===== config.mk =====
export PLATFORM = ihp-sg13g2
export DESIGN_NAME = icache_direct
export DESIGN_NICKNAME = d
export VERILOG_FILES = /design/src/rtl/icache_direct_pkg.sv /design/src/rtl/icache_direct.sv
export SDC_FILE = /design/constraint.sdc
export NUM_CORES = 1
export LEC_CHECK = 0
export ABC_AREA = 0
export BUFFER_PORTS_ARGS = -buffer_cell sg13g2_buf_4
export CAP_MARGIN = 40
export CORE_UTILIZATION = 57
export CTS_BUF_LIST = sg13g2_buf_2 sg13g2_buf_4 sg13g2_buf_8
export DETAILED_ROUTE_END_ITERATION = 16
export HOLD_SLACK_MARGIN = 0.1
export PLACE_DENSITY = 0.81
export SYNTH_ARGS = -nofsm -noshare
export SYNTH_HDL_FRONTEND = slang
export SYNTH_SLANG_ARGS = --single-unit

===== constraint.sdc =====
create_clock -name CLK -period 1.9 [get_ports CLK]
set_input_delay 0.285 -clock CLK [delete_from_list [all_inputs] [get_ports CLK]]
set_output_delay 0.285 -clock CLK [all_outputs]
set_load 0.02 [all_outputs]

===== src/rtl/icache_direct_pkg.sv =====
// Shared constants and types for the direct-mapped instruction cache.
// Frame layout and FSM state encoding live here so the datapath side can reuse them.
package icache_direct_pkg;

    localparam int WORD_W = 32;
    localparam int SETS   = 16;
    localparam int IIDX_W = $clog2(SETS);
    localparam int ITAG_W = WORD_W - IIDX_W - 2;

    typedef logic [WORD_W-1:0] word_t;

    typedef struct packed {
        logic              valid;
        logic [ITAG_W-1:0] tag;
        word_t             data;
    } icache_frame_t;

    typedef enum logic {
        IDLE,
        MISS
    } icache_state_t;

endpackage


===== src/rtl/icache_direct.sv =====
// Direct-mapped, read-only, one-word-per-block instruction cache.
// Hits return in the request cycle; misses stall in MISS until the memory port delivers.
module icache_direct
    import icache_direct_pkg::*;
(
    input  logic  CLK,
    input  logic  nRST,
    input  logic  imemREN,
    input  word_t imemaddr,
    output logic  ihit,
    output word_t imemload,
    output logic  iREN,
    output word_t iaddr,
    input  logic  iwait,
    input  word_t iload
);

    icache_state_t state, next_state;
    icache_frame_t frames [SETS];
    word_t         miss_addr;

    logic [IIDX_W-1:0] req_idx;
    logic [ITAG_W-1:0] req_tag;
    logic [IIDX_W-1:0] miss_idx;
    logic [ITAG_W-1:0] miss_tag;
    icache_frame_t     req_frame;
    logic              hit;
    logic              fill;

    assign req_idx   = imemaddr[IIDX_W+1:2];
    assign req_tag   = imemaddr[WORD_W-1:IIDX_W+2];
    assign miss_idx  = miss_addr[IIDX_W+1:2];
    assign miss_tag  = miss_addr[WORD_W-1:IIDX_W+2];
    assign req_frame = frames[req_idx];

    // Byte offsets never matter for word-aligned fetches.
    logic unused_offset;
    assign unused_offset = ^{imemaddr[1:0], miss_addr[1:0]};

    assign hit  = (state == IDLE) && imemREN && req_frame.valid && (req_frame.tag == req_tag);
    assign fill = (state == MISS) && !iwait;

    always_ff @(posedge CLK) begin
        if (nRST) begin
            state     <= IDLE;
            miss_addr <= '0;
            for (int i = 0; i < SETS; i++) begin
                frames[i] <= '0;
            end
        end else begin
            state <= next_state;
            if ((state == IDLE) && imemREN && !hit) begin
                miss_addr <= imemaddr;
            end
            if (fill) begin
                frames[miss_idx] <= '{valid: 1'b1, tag: miss_tag, data: iload};
            end
        end
    end

    always_comb begin
        next_state = state;
        ihit       = 1'b0;
        imemload   = req_frame.data;
        iREN       = 1'b0;
        iaddr      = imemaddr;
        unique case (state)
            IDLE: begin
                ihit = hit;
                if (imemREN && !hit) begin
                    next_state = MISS;
                end
            end
            MISS: begin
                iREN  = 1'b1;
                iaddr = miss_addr;
                // The fill cycle itself never reports a hit; the frame is readable next cycle.
                if (!iwait) begin
                    next_state = IDLE;
                end
            end
            default: next_state = IDLE;
        endcase
    end

endmodule


## Word level (Yosys, flattened, before mapping)

Memories as Yosys holds them, arrays and structs flattened.
Index checks and enable logic that the tools add are counted.
W data, S select, Z words.

| storage, ports and cells | value |
|---|---|
| register bits after elaboration | 33 |
| memory bits (writable) | 944 |
| input port bits | 68 |
| output and inout port bits | 66 |
| memories kept | 1 |

| operators by class | value |
|---|---|
| equality and inequality tests | 1 |
| mux-type cells | 14 |
| bitwise operators | 1 |
| reductions and logical operators | 9 |

Memories:

| memory | depth | width | rd ports | clocked after memory_dff | write ports | RTL line | text |
|---|---|---|---|---|---|---|---|
| frames | 16 | 59 | 1 | 0 | 16 | icache_direct.sv:19 | `icache_frame_t frames [SETS];` |

Operator list:

| cell | count |
|---|---|
| $mux W59 | 1 |
| $reduce_or A59 Y1 | 1 |
| $mux W32 | 1 |
| $eq A26 B26 Y1 | 1 |
| $mux W1 | 10 |
| $logic_and A1 B1 Y1 | 6 |
| $mux W4 | 1 |
| $logic_not A1 Y1 | 2 |
| $pmux W1 S2 | 1 |
| $not A1 Y1 | 1 |

## Longest topological paths before layout

Gate-level depths: netlist of run 1.

| depth | value |
|---|---|
| word-level depth | 8 |
| depth in mapped cells | 13 |
| gate-level depth less buffers | 8 |

## Least setup slack after synthesis of run 1

No wires, ideal clock.

| path | value |
|---|---|
| kind | input to output |
| start point | input imemaddr[4] |
| end point | output ihit |
| arrival | 1.717 ns |
| data required time | 1.615 ns |
| path slack | -0.102 ns |
| stages | 10 |
| buffers on the path | 3 |
| cells stage by stage | buf_8 -> buf_16 -> buf_16 -> mux4_1 -> mux4_1 -> xnor2_1 -> nor3_2 -> nand4_1 -> or3_1 -> nor4_1 |

| on the way | value |
|---|---|
| longest elaborated chain between the ends | 4 |

Ends and longest elaborated chain:

| item | RTL line | text |
|---|---|---|
| start, declared | icache_direct.sv:9 | `input word_t imemaddr,` |
| $mem_v2 Z16 W59 (*) | - |  |
| $eq A26 B26 Y1 / $logic_and A1 B1 Y1 (equally long branches) | icache_direct.sv:40 | `assign hit = (state == IDLE) && imemREN && req_frame.valid && (req_frame.tag == req_tag);` |
| $logic_and A1 B1 Y1 (*) | icache_direct.sv:40 |  |
| $mux W1 (*) | icache_direct.sv:67 | `unique case (state)` |
| end, declared | icache_direct.sv:10 | `output logic ihit,` |

Every way passes the cells marked *; elsewhere a longest branch is shown, timed or not.

## Worst setup path in the final report of run 1

Ends and elaborated chain as after synthesis.

==> metrics.log, run 1 <==
INFO  metric status = finished, violations left
INFO  metric violations = fanout limit, setup timing
INFO  metric routedWlPerCell = 28.7 um
INFO  metric power = 43.4 mW
INFO  metric yosys.area_share.simple = between 10% and 20%
INFO  metric main_combinational_cell_family_by_area_after_synthesis = simple AND/OR/NAND/NOR gates
INFO  metric worst_slack = -524 ps
INFO  metric fin_crit_sh = 128%
INFO  metric grt_setup_unrepaired = yes
INFO  metric port_buffers = approximately 130
INFO  metric max-clock-path-buffers = 4
INFO  metric ys.warnings.count = 1
INFO  metric worst_clock_skew = 17.7 ps
INFO  metric grt.total_usage = between 10% and 20%
INFO  metric dr_total_vias = 41400
INFO  metric design.core.area = roughly 0.16 mm^2
INFO  metric worst_ep_arrival_time = around 2100 ps
INFO  metric cts.sinks = approximately 1000
INFO  metric finalNonFillerCells = a little under 7000
INFO  metric htreeDepth = 5
INFO  metric worstHoldStart = imemaddr[29]
INFO  metric die-area = 0.192 mm^2
INFO  metric cts_made_buffers = 172
INFO  metric hold_viol_final = 0
INFO  metric insertion_delay = about 460 ps
INFO  metric finalMaxSlewViolations = 0
INFO  metric r2r_slack = -70 ps
INFO  metric die_height = approximately 440 um
INFO  metric cts_root_buf = sg13g2_buf_8
INFO  metric dp_slack = -539 ps
INFO  metric required = approximately 1600 ps
INFO  metric drt_initial_violations = 2938
INFO  metric timing.hold.worst.class = in -> reg
INFO  metric critical_path.n_buffers_inverters = 5
INFO  metric power.ir.vdd_worst = between 10 and 15 mV
INFO  metric place_hpwl = roughly 150 mm
INFO  metric post_synth_xor_area_fraction = less than 1%
INFO  metric routability_congestion = approximately 0.48
INFO  metric rr_endpoint = miss_addr[8]$_SDFFE_PP0P_
INFO  metric max_incr_delay_on_cp = just under 300 ps
INFO  metric slew-limit-headroom = between 80 and 90%
INFO  metric antenna_cells = 0
INFO  metric setup_viol = 32
INFO  metric number_of_global_route_vias_before_repair = a little over 40000
INFO  metric powerDensity = between 300 and 400 mW/mm^2
INFO  metric placement_rows = 106
INFO  metric start_util = between 50 and 60%
INFO  metric critPathLaunchType = input pin
INFO  metric timing.critical_path.to_type = output pin
INFO  metric post_synth.cell_area_avg = 18.0 um^2
INFO  metric ratio_of_cells_with_drive_above_1_in_the_final_layout = a little under a tenth
INFO  metric reg2reg_from = frames[0][35]$_DFFE_PP_
INFO  metric timing.hold.worst_path_depth = 5
INFO  metric die_width = roughly 440 um
INFO  metric syn_inst = between 5000 and 6000
INFO  metric synth_top_flop_cell = sg13g2_dfrbpq_1
INFO  metric vias_per_cell = roughly 6
INFO  metric fmax = approximately 0.41 GHz
INFO  metric layout.nets = between 6000 and 7000
INFO  metric layout.area.seq = roughly 0.048 mm^2
INFO  metric crit_type = in -> out
INFO  metric yosysSeqAreaShare = between 50% and 60%
INFO  metric critical_path_peak_fanout = 8
INFO  metric r2r.worst_path.cells = 13
INFO  metric post_synthesis_instance_area = approximately 0.093 mm^2
INFO  metric critical_path.top_delay_family = simple AND/OR/NAND/NOR gates
INFO  metric tritoncts = done
INFO  metric area_growth_from_synthesis_to_layout = 20.0%
INFO  metric count_of_tritonroute_iterations_in_the_first_routing_pass = 5
INFO  metric min_to = miss_addr[29]$_SDFFE_PP0P_
INFO  metric grt_max_degree = 17
INFO  metric final_antenna_net_count = 0
INFO  metric crit_chain = buf_4 > buf_1 > buf_8 > buf_1 > mux4_1 > xnor2_1 > nand3_1 > nand3_1 > nand4_1 > nor4_2 > buf_4
INFO  metric route.detailed.drc = 0
INFO  metric wirelength = about 200 mm
INFO  metric globalRoute.totalOverflow = 0
INFO  metric pins_over_their_fanout_limit = 1
INFO  metric floorplan.tapcells = 0
INFO  metric grt_first_pass_wirelength = around 300 mm
INFO  metric fill_cells = 7206
INFO  metric synth.area.mux_share = around 12%
INFO  metric worst_path_max_delay_cell = sg13g2_mux4_1
INFO  metric post-route-min-period = around 2400 ps
INFO  metric num_io_pins = roughly 130
INFO  metric synth-seq-cells = between 900 and 1000
INFO  metric path_clk_slew = roughly 30 ps
INFO  metric total_area_of_multi_input_combinational_cells = around 0.039 mm^2
INFO  metric grt_antenna_before_repair = 2
INFO  metric placed_cells = between 6000 and 7000
INFO  metric worst_pin_slew = 392 ps
INFO  metric power.leakage = between 3000 and 4000 nW
INFO  metric yosysUniqueCellTypes = 33
INFO  metric synth_compound_gate_area_share = between 10% and 20%
INFO  metric cap_violations = 0
-- synthesized netlist by cell type, types with 29 or more instances --
library cell | count | area [um^2]
sg13g2_nand2b_1 | 952 | 8640
sg13g2_nand4_1 | 39 | 425
sg13g2_xnor2_1 | 38 | 552
sg13g2_a22oi_1 | 40 | 434
sg13g2_buf_2 | 92 | 835
sg13g2_mux2_1 | 71 | 1290
sg13g2_nor3_1 | 38 | 345
sg13g2_nand3_1 | 41 | 372
sg13g2_dfrbpq_1 | 977 | 47900
sg13g2_mux4_1 | 262 | 9980
sg13g2_buf_1 | 430 | 3120
sg13g2_nor2b_1 | 35 | 318
sg13g2_nand2_1 | 983 | 7130
sg13g2_o21ai_1 | 1008 | 9140
sg13g2_inv_1 | 29 | 158
-- placed cells by master, fill, tap and decap left out --
cell type / Yosys / layout
sg13g2_a21oi_1: 8 / 7
sg13g2_a21oi_2: 0 / 1
sg13g2_a22oi_1: 40 / 40
sg13g2_and2_1: 7 / 7
sg13g2_and3_1: 4 / 4
sg13g2_and4_1: 4 / 4
sg13g2_buf_1: 430 / 650
sg13g2_buf_16: 13 / 10
sg13g2_buf_2: 92 / 123
sg13g2_buf_4: 19 / 201
sg13g2_buf_8: 26 / 296
sg13g2_dfrbpq_1: 977 / 973
sg13g2_dfrbpq_2: 0 / 4
sg13g2_dlygate4sd3_1: 0 / 39
sg13g2_inv_1: 29 / 29
sg13g2_inv_2: 3 / 5
sg13g2_mux2_1: 71 / 71
sg13g2_mux2_2: 1 / 1
sg13g2_mux4_1: 262 / 262
sg13g2_nand2_1: 983 / 983
sg13g2_nand2b_1: 952 / 952
sg13g2_nand3_1: 41 / 41
sg13g2_nand3b_1: 1 / 1
sg13g2_nand4_1: 39 / 39
sg13g2_nor2_1: 23 / 22
sg13g2_nor2_2: 0 / 1
sg13g2_nor2b_1: 35 / 35
sg13g2_nor3_1: 38 / 38
sg13g2_nor3_2: 1 / 1
sg13g2_nor4_1: 11 / 9
sg13g2_nor4_2: 2 / 4
sg13g2_o21ai_1: 1008 / 1008
sg13g2_or2_1: 1 / 1
sg13g2_or3_1: 1 / 1
sg13g2_or4_1: 1 / 1
sg13g2_tiehi: 1 / 977
sg13g2_xnor2_1: 38 / 38
-- layer usage --
layer | track usage, % | vias to the layer above | routed length [um]
Metal1 | - | 20900 | -
Metal4 | 0.608 | 16 | 10700
Metal5 | 0 | - | 66
Metal2 | 32.5 | 19000 | 104000
Metal3 | 20.0 | 1468 | 83300
-- registers in the layout (all words and copies together), names as in the netlist --
name and cells:
state 1, frames 944, miss_addr 32
-- metrics by stage --
| step | hold slack (ps) | setup TNS, ps | area [um^2] | utilization (%) |
|---|---|---|---|---|
| CTS | 100 | -548 | 111000 | 68.7 |
| detailed placement | 287 | -26950 | 106000 | 65.5 |
| floorplan | 268 | -529 | 99900 | - |
| global route | 106 | -3060 | 111000 | 69.0 |
| finish | 172 | -2000 | 111000 | 69.0 |
| global placement | 279 | -24730 | 106000 | 65.5 |
-- report_power, final --
part,switching [mW],internal (mW)
Combinational,1.40,1.53
Clock,5.45,6.92
Sequential,0.122,28.0
Total,6.98,36.5
-- worst max path at each step --
stage / startpoint / endpoint / slack, ps / depth (start not counted)
after detailed placement: imemaddr[4] / imemload[4] / -540 / 8
after floorplan: imemaddr[4] / imemload[0] / -20 / 8
final: imemaddr[4] / ihit / -520 / 11
after global placement: imemaddr[4] / imemload[2] / -490 / 8
after CTS: frames[11][35]$_DFFE_PP_ / ihit / -550 / 10
after global routing: frames[11][35]$_DFFE_PP_ / ihit / -670 / 10
-- what timing repair did --
action	4_1_cts	5_1_grt
resized for setup	89	39
setup endpoints to repair	59	68
setup buffers	4	6
hold buffers	36	3
pin swaps	4	33
hold endpoints to repair	188	3
-- layout make-up --
cell class / instances / share of cell area [%]
flip-flops and latches: 977 / 43.0
clock buffers: 178 / 3.77
clock inverters: 2 / 0.0130
multi-input cells: 3572 / 35.3
repair buffers: 1141 / 11.3
inverters: 32 / 0.161
tie cells: 977 / 6.37
-- worst min-delay path: stages --
cell and delay, ps:
sg13g2_buf_4 70, sg13g2_inv_1 50, sg13g2_nor3_1 60, sg13g2_o21ai_1 40
sg13g2_nand3_1 60
-- cell families (layout without fill, tap and decap cells) --
kind of cell,count (synthesis),after routing
AO/OA/AOI/OAI,1056,1056
other,1,977
buffers and inverters,612,1353
AND/OR/NAND/NOR,2144,2144
multiplexers,334,334
flip-flops,977,977
XOR/XNOR,38,38
Power figures use the tool's default switching activity.
==> inputs of run 2 (changes only) <==
--- a/config.mk
+++ b/config.mk
@@ -8,6 +8,7 @@
 export ABC_AREA = 0
 export BUFFER_PORTS_ARGS = -buffer_cell sg13g2_buf_4
 export CAP_MARGIN = 40
+export CORE_MARGIN = 22
 export CORE_UTILIZATION = 57
 export CTS_BUF_LIST = sg13g2_buf_2 sg13g2_buf_4 sg13g2_buf_8
 export DETAILED_ROUTE_END_ITERATION = 16
==> constraint.sdc (replaced) <==
create_clock -name CLK -period 1.9 [get_ports CLK]
set_input_delay 0.285 -clock CLK [delete_from_list [all_inputs] [get_ports CLK]]
set_output_delay 0.285 -clock CLK [all_outputs]
set_load 0.005 [all_outputs]
==> run 2 against run 1 <==
Against the previous run:
- the flow still finishes with violations (fanout limit, setup timing)
- first-iteration DRC count shrank 4.5%
- largest power group unchanged
- clock-buffer cell count down 1
- critical path type is now reg -> out
- worst setup slack worse by 36 ps
- critical endpoint unchanged
- sequential power about the same
- combinational power is 2% lower
==> metrics.log, run 2 (synthesis gave the netlist of run 1 again) <==
INFO  metric status = finished, violations left
INFO  metric violations = fanout limit, setup timing
INFO  metric grt_antenna_before_repair = 0
INFO  metric dr_total_vias = between 40000 and 50000
INFO  metric mostFrequentLayoutCell = sg13g2_o21ai_1
INFO  metric fmax = roughly 0.4 GHz
INFO  metric insertion_delay = about 450 ps
INFO  metric timing.hold.worst.class = in -> reg
INFO  metric place_hpwl = 152 mm
INFO  metric cts_made_buffers = 172
INFO  metric power.ir.vdd_worst = about 11 mV
INFO  metric power = roughly 43 mW
INFO  metric worst_clock_skew = 15.1 ps
INFO  metric slew-limit-headroom = between 80 and 90%
INFO  metric finalMaxSlewViolations = 0
INFO  metric num_io_pins = ~130
INFO  metric final_antenna_net_count = 0
INFO  metric cap_violations = 0
INFO  metric power.leakage = ~3900 nW
INFO  metric area_growth_from_synthesis_to_layout = 19.6%
INFO  metric globalRoute.totalOverflow = 0
INFO  metric vias_per_cell = slightly above 6
INFO  metric registers.top_by_ff_count = frames
INFO  metric grt_setup_unrepaired = yes
INFO  metric routability_congestion = around 0.50
INFO  metric cts_root_buf = sg13g2_buf_8
INFO  metric wirelength = about 200 mm
INFO  metric fin_crit_sh = 129%
INFO  metric powerDensity = about 400 mW/mm^2
INFO  metric timing.critical_path.to_type = output pin
INFO  metric layout.nets = 6899
INFO  metric placed_cells = around 6600
INFO  metric setup-tns-final = -607 ps
INFO  metric die_width = 447 um
INFO  metric pins_over_their_fanout_limit = 1
INFO  metric antenna_cells = 0
INFO  metric start_util = between 50% and 60%
INFO  metric post-route-min-period = around 2500 ps
INFO  metric port_buffers = 133
INFO  metric grt_max_degree = 17
INFO  metric cts.sinks = 977
INFO  metric number_of_global_route_vias_before_repair = 41300
INFO  metric setup_viol = 3
INFO  metric count_of_tritonroute_iterations_in_the_first_routing_pass = 5
INFO  metric required = roughly 1600 ps
INFO  metric routedWlPerCell = 29.3 um
INFO  metric max-clock-path-buffers = 4
INFO  metric ratio_of_cells_with_drive_above_1_in_the_final_layout = approximately a tenth
INFO  metric finalNonFillerCells = around 6800
INFO  metric mostFrequentLayoutCells = sg13g2_o21ai_1 (1008), sg13g2_nand2_1 (983), sg13g2_tiehi (977), sg13g2_dfrbpq_1 (972), sg13g2_nand2b_1 (952)
INFO  metric path_clk_slew = roughly 30 ps
INFO  metric die-area = between 0.2 and 0.25 mm^2
INFO  metric critPathLaunchType = flip-flop
INFO  metric grt_first_pass_wirelength = around 300 mm
INFO  metric critical_path_peak_fanout = 2
INFO  metric worst_pin_slew = 409 ps
INFO  metric largest_register_ff_count = approximately 940
INFO  metric crit_type = reg -> out
INFO  metric route.detailed.drc = 0
INFO  metric floorplan.tapcells = 0
INFO  metric drt_initial_violations = between 2000 and 3000
INFO  metric die_height = around 450 um
INFO  metric hold_viol_final = 0
INFO  metric worst_ep_arrival_time = about 2200 ps
INFO  metric htreeDepth = 5
INFO  metric grt.total_usage = approximately 13%
INFO  metric largest_registers = frames (944), miss_addr (32), state (1)
INFO  metric design.core.area = 0.162 mm^2
INFO  metric worst_slack = -560 ps
INFO  metric placement_rows = approximately 110
INFO  metric tritoncts = done
[run 2: metrics by stage]
step | hold WS (ps) | worst slack [ps] | util (%) | area, um^2
floorplan | 268 | 4.89 | - | 99900
global placement | 282 | -661 | 65.4 | 106000
detailed placement | 290 | -689 | 65.4 | 106000
CTS | 102 | -584 | 68.5 | 111000
global route | 100 | -720 | 68.7 | 111000
finish | 164 | -560 | 68.7 | 111000
[run 2: worst paths after layout]
path | startpoint | end | slack [ps] | cells past startpoint
setup reg to reg | frames[8][51]$_DFFE_PP_ | miss_addr[10]$_SDFFE_PP0P_ | -30 | 11
setup / recovery | frames[8][51]$_DFFE_PP_ | ihit | -560 | 9
hold / removal | iwait | state$_SDFF_PP0_ | 160 | 4
hold reg to reg | frames[5][40]$_DFFE_PP_ | frames[5][40]$_DFFE_PP_ | 300 | 2
[run 2: area by class of cell]
class	instances	area, um^2
clock buffers	177	4170
clock inverters	4	27.2
fillers	7183	50600
inverters	32	180
multi-input cells	3572	39300
flip-flops and latches	977	47900
tie cells	977	7090
repair buffers	1099	12300
[run 2: where the power goes]
| group | total, mW | internal, mW | switching, mW |
|---|---|---|---|
| combinational | 2.89 | 1.53 | 1.36 |
| sequential | 28.1 | 28.0 | 0.125 |
| clock | 12.3 | 6.88 | 5.44 |
[run 2: repair_timing]
item                       CTS  global route
pin swaps                    5            15
setup endpoints to repair   65            71
gates cloned                 0             0
gates resized for setup     79            31
hold endpoints to repair   142             2
hold buffers                33             2
setup buffers                1             5
[run 2: worst max-delay path, stage by stage (launching register included)]
cell	delay, ps
sg13g2_dfrbpq_1	200
sg13g2_mux4_1	210
sg13g2_mux4_1	210
sg13g2_xnor2_1	170
sg13g2_a21oi_2	170
sg13g2_nand4_1	190
sg13g2_or3_1	210
sg13g2_nor4_2	180
sg13g2_buf_2	140
sg13g2_buf_8	70
[run 2: metal layers]
layer / routed length, um / GRT usage, % / part of all wire (%) / vias to the layer above
Metal3: 83800 / 19.0 / 42 / 1575
Metal1: - / - / - / 20900
Metal5: 130 / 0 / 0.065 / -
Metal2: 105000 / 32.0 / 52 / 19100
Metal4: 11800 / 0.663 / 5.9 / 14
==> inputs of run 3 (changes only) <==
--- a/config.mk
+++ b/config.mk
@@ -12,6 +12,7 @@
 export CORE_UTILIZATION = 57
 export CTS_BUF_LIST = sg13g2_buf_2 sg13g2_buf_4 sg13g2_buf_8
 export DETAILED_ROUTE_END_ITERATION = 16
+export GPL_TIMING_DRIVEN = 0
 export HOLD_SLACK_MARGIN = 0.1
 export PLACE_DENSITY = 0.81
 export SYNTH_ARGS = -nofsm -noshare
==> run 3 against run 2 <==
Against the previous run:
- combinational power up 33%
- sequential power hardly changed
- sequential share of layout area is 1.2 points lower
- the flow still finishes with violations (fanout limit, setup timing)
- utilization grew 2.0 points
- die area unchanged
- maximum frequency down 2.6%
- highest routed layer unchanged
- via count up 15%
- clock power is essentially flat
- cell count rose by 2.1%
- final area rose by 2.9%
- global-route usage up 5.8 points
==> metrics.log, run 3 (synthesis gave the netlist of run 1 again) <==
INFO  metric cts_root_buf = sg13g2_buf_8
INFO  metric number_of_global_route_vias_before_repair = approximately 45000
INFO  metric grt_first_pass_wirelength = 406 mm
INFO  metric dr_total_vias = 47900
INFO  metric tritoncts = done
INFO  metric crit_chain = buf_8 > inv_8 > buf_4 > buf_4 > buf_8 > buf_2 > nand2_1 > mux2_1 > a22oi_1 > nand4_1 > or3_1 > nor4_2 > buf_4
INFO  metric grt_antenna_before_repair = 2
INFO  metric mostFrequentLayoutCell = sg13g2_o21ai_1
INFO  metric design.core.area = approximately 0.16 mm^2
INFO  metric start_util = between 50% and 60%
INFO  metric placement_rows = about 110
INFO  metric required = 1620 ps
INFO  metric slew-limit-headroom = roughly three quarters
INFO  metric globalRoute.totalOverflow = 0
INFO  metric routed_metal3_length = ~130 mm
INFO  metric place_hpwl = 230 mm
INFO  metric power.ir.vdd_worst = 25.7 mV
INFO  metric worst_clock_skew = around 14 ps
INFO  metric routability_congestion = 0.535
INFO  metric hold_viol_final = 0
INFO  metric mostFrequentLayoutCells = sg13g2_o21ai_1 (1008), sg13g2_nand2_1 (980), sg13g2_tiehi (977), sg13g2_dfrbpq_1 (965), sg13g2_nand2b_1 (952)
INFO  metric worst_ep_arrival_time = between 2000 and 2500 ps
INFO  metric path_common_cell = sg13g2_buf_4
INFO  metric timing.hold.worst.class = in -> reg
INFO  metric registers.top_by_ff_count = frames
INFO  metric route.detailed.drc = 0
INFO  metric wirelength = 299 mm
INFO  metric cap_violations = 0
INFO  metric cts.sinks = 977
INFO  metric grt.total_usage = 18.4%
INFO  metric worst_path_max_delay_cell = sg13g2_a22oi_1
INFO  metric final_cell_area = 0.114 mm^2
INFO  metric fmax = between 0.3 and 0.4 GHz
INFO  metric layout.nets = roughly 7000
INFO  metric timing.critical_path.to_type = output pin
INFO  metric num_io_pins = between 100 and 150
INFO  metric port_buffers = 92
INFO  metric place_area = ~0.10 mm^2
INFO  metric count_of_tritonroute_iterations_in_the_first_routing_pass = 5
INFO  metric die_width = around 450 um
INFO  metric insertion_delay = approximately 460 ps
INFO  metric dp_slack = -2380 ps
INFO  metric max-clock-path-buffers = 4
INFO  metric die-area = 0.200 mm^2
INFO  metric post-route-min-period = approximately 2500 ps
INFO  metric routedWlPerCell = 42.8 um
INFO  metric worst_pin_slew = about 640 ps
INFO  metric htreeDepth = 5
INFO  metric area_growth_from_synthesis_to_layout = 23.1%
INFO  metric violations = fanout limit, setup timing
INFO  metric setup_viol = 261
INFO  metric largest_register_ff_count = 944
INFO  metric final_antenna_net_count = 0
INFO  metric vias_per_cell = between 6 and 7
INFO  metric critPathLaunchType = input pin
INFO  metric finalMaxSlewViolations = 0
INFO  metric cts_made_buffers = between 150 and 200
INFO  metric floorplan.tapcells = 0
INFO  metric pins_over_their_fanout_limit = 2
INFO  metric powerDensity = between 300 and 400 mW/mm^2
INFO  metric grt_max_degree = 17
INFO  metric critical_path.n_buffers_inverters = 7
INFO  metric max_incr_delay_on_cp = around 210 ps
INFO  metric crit_type = in -> out
INFO  metric drt_initial_violations = between 5000 and 6000
INFO  metric critical_path_peak_fanout = 8
INFO  metric largest_registers = frames (944), miss_addr (32), state (1)
INFO  metric critical_path.top_delay_family = buffers and inverters
INFO  metric status = finished, violations left
INFO  metric worst_slack = -624 ps
INFO  metric die_height = 447 um
INFO  metric ratio_of_cells_with_drive_above_1_in_the_final_layout = 11.3%
INFO  metric fin_crit_sh = 133%
INFO  metric wirelength_metal2 = about 120 mm
INFO  metric grt_setup_unrepaired = yes
INFO  metric path_clk_slew = ~30 ps
INFO  metric metal4RoutedLength = approximately 38 mm
INFO  metric power.leakage = between 3000 and 4000 nW
-- run 3: changes by cell type in the layout (fill, tap and decap cells not counted), moves of 4 or more --
| cell | change |
|---|---|
| sg13g2_dlygate4sd3_1 | +6 |
| sg13g2_inv_1 | -4 |
| sg13g2_buf_1 | +13 |
| sg13g2_dfrbpq_2 | +7 |
| sg13g2_buf_16 | +62 |
| sg13g2_buf_2 | +103 |
| sg13g2_buf_4 | -13 |
| sg13g2_dfrbpq_1 | -7 |
| sg13g2_buf_8 | -24 |
-- run 3: worst reg2reg max path: stages, from the launching register on --
cell             delay (ps)
sg13g2_dfrbpq_2         200
sg13g2_mux4_1           200
sg13g2_mux4_1           230
sg13g2_xnor2_1          250
sg13g2_a21oi_2          170
sg13g2_nand4_1          200
sg13g2_buf_1            140
sg13g2_nor2_2            80
sg13g2_buf_8            110
sg13g2_buf_8             80
sg13g2_buf_8             70
sg13g2_nand4_1          200
sg13g2_nand3_1          140
-- run 3: worst paths after layout --
check | cells past startpoint | slack [ps] | from | to
worst max-delay path | 13 | -620 | imemaddr[3] | ihit
worst min-delay path | 5 | 170 | imemaddr[14] | miss_addr[14]$_SDFFE_PP0P_
worst max register to register | 12 | -300 | frames[6][51]$_DFFE_PP_ | miss_addr[21]$_SDFFE_PP0P_
worst min register to register | 2 | 300 | frames[15][18]$_DFFE_PP_ | frames[15][18]$_DFFE_PP_
-- run 3: cell type report --
class                           count  area (um^2)
Buffer                            579         6630
Sequential cell                   977        47900
Clock inverter                      2         18.1
Clock buffer                      177         4170
Antenna cell                        1         5.44
Fill cell                        6841        47400
Multi-Input combinational cell   3572        39400
Tie cell                          977         7090
Timing Repair Buffer              667         8810
Inverter                           32          192
-- run 3: stage by stage --
step	std cells	power, mW	TNS (ps)	utilization (%)	hold WS (ps)
global route	6983	45.0	-36330	70.7	94.6
floorplan	6138	30.4	0	-	268
CTS	6955	43.9	-51120	69.6	102
global placement	6230	31.3	-167040	62.6	278
detailed placement	6709	31.6	-431960	64.8	285
finish	6984	44.5	-26270	70.7	166
-- run 3: metal layers --
layer   up-vias  track usage, %  part of all wire, %
Metal3     3785            29.4                   43
Metal2    22700            40.3                   42
Metal1    21100               -                    -
Metal5        -            1.17                  2.1
Metal4      317            4.02                   13
-- run 3: what timing repair did --
| action | 4_1_cts | 5_1_grt |
|---|---|---|
| hold buffers | 41 | 0 |
| endpoints found under the setup margin | 971 | 790 |
| resized for setup | 445 | 242 |
| pin swaps | 18 | 30 |
| hold endpoints to repair | 201 | 0 |
| setup buffers | 30 | 38 |
-- run 3: power by group --
| part | switching (mW) | internal [mW] | total [mW] |
|---|---|---|---|
| Combinational | 2.04 | 1.80 | 3.84 |
| Sequential | 0.0460 | 28.0 | 28.0 |
| Clock | 5.70 | 6.89 | 12.6 |
| Total | 7.78 | 36.7 | 44.5 |
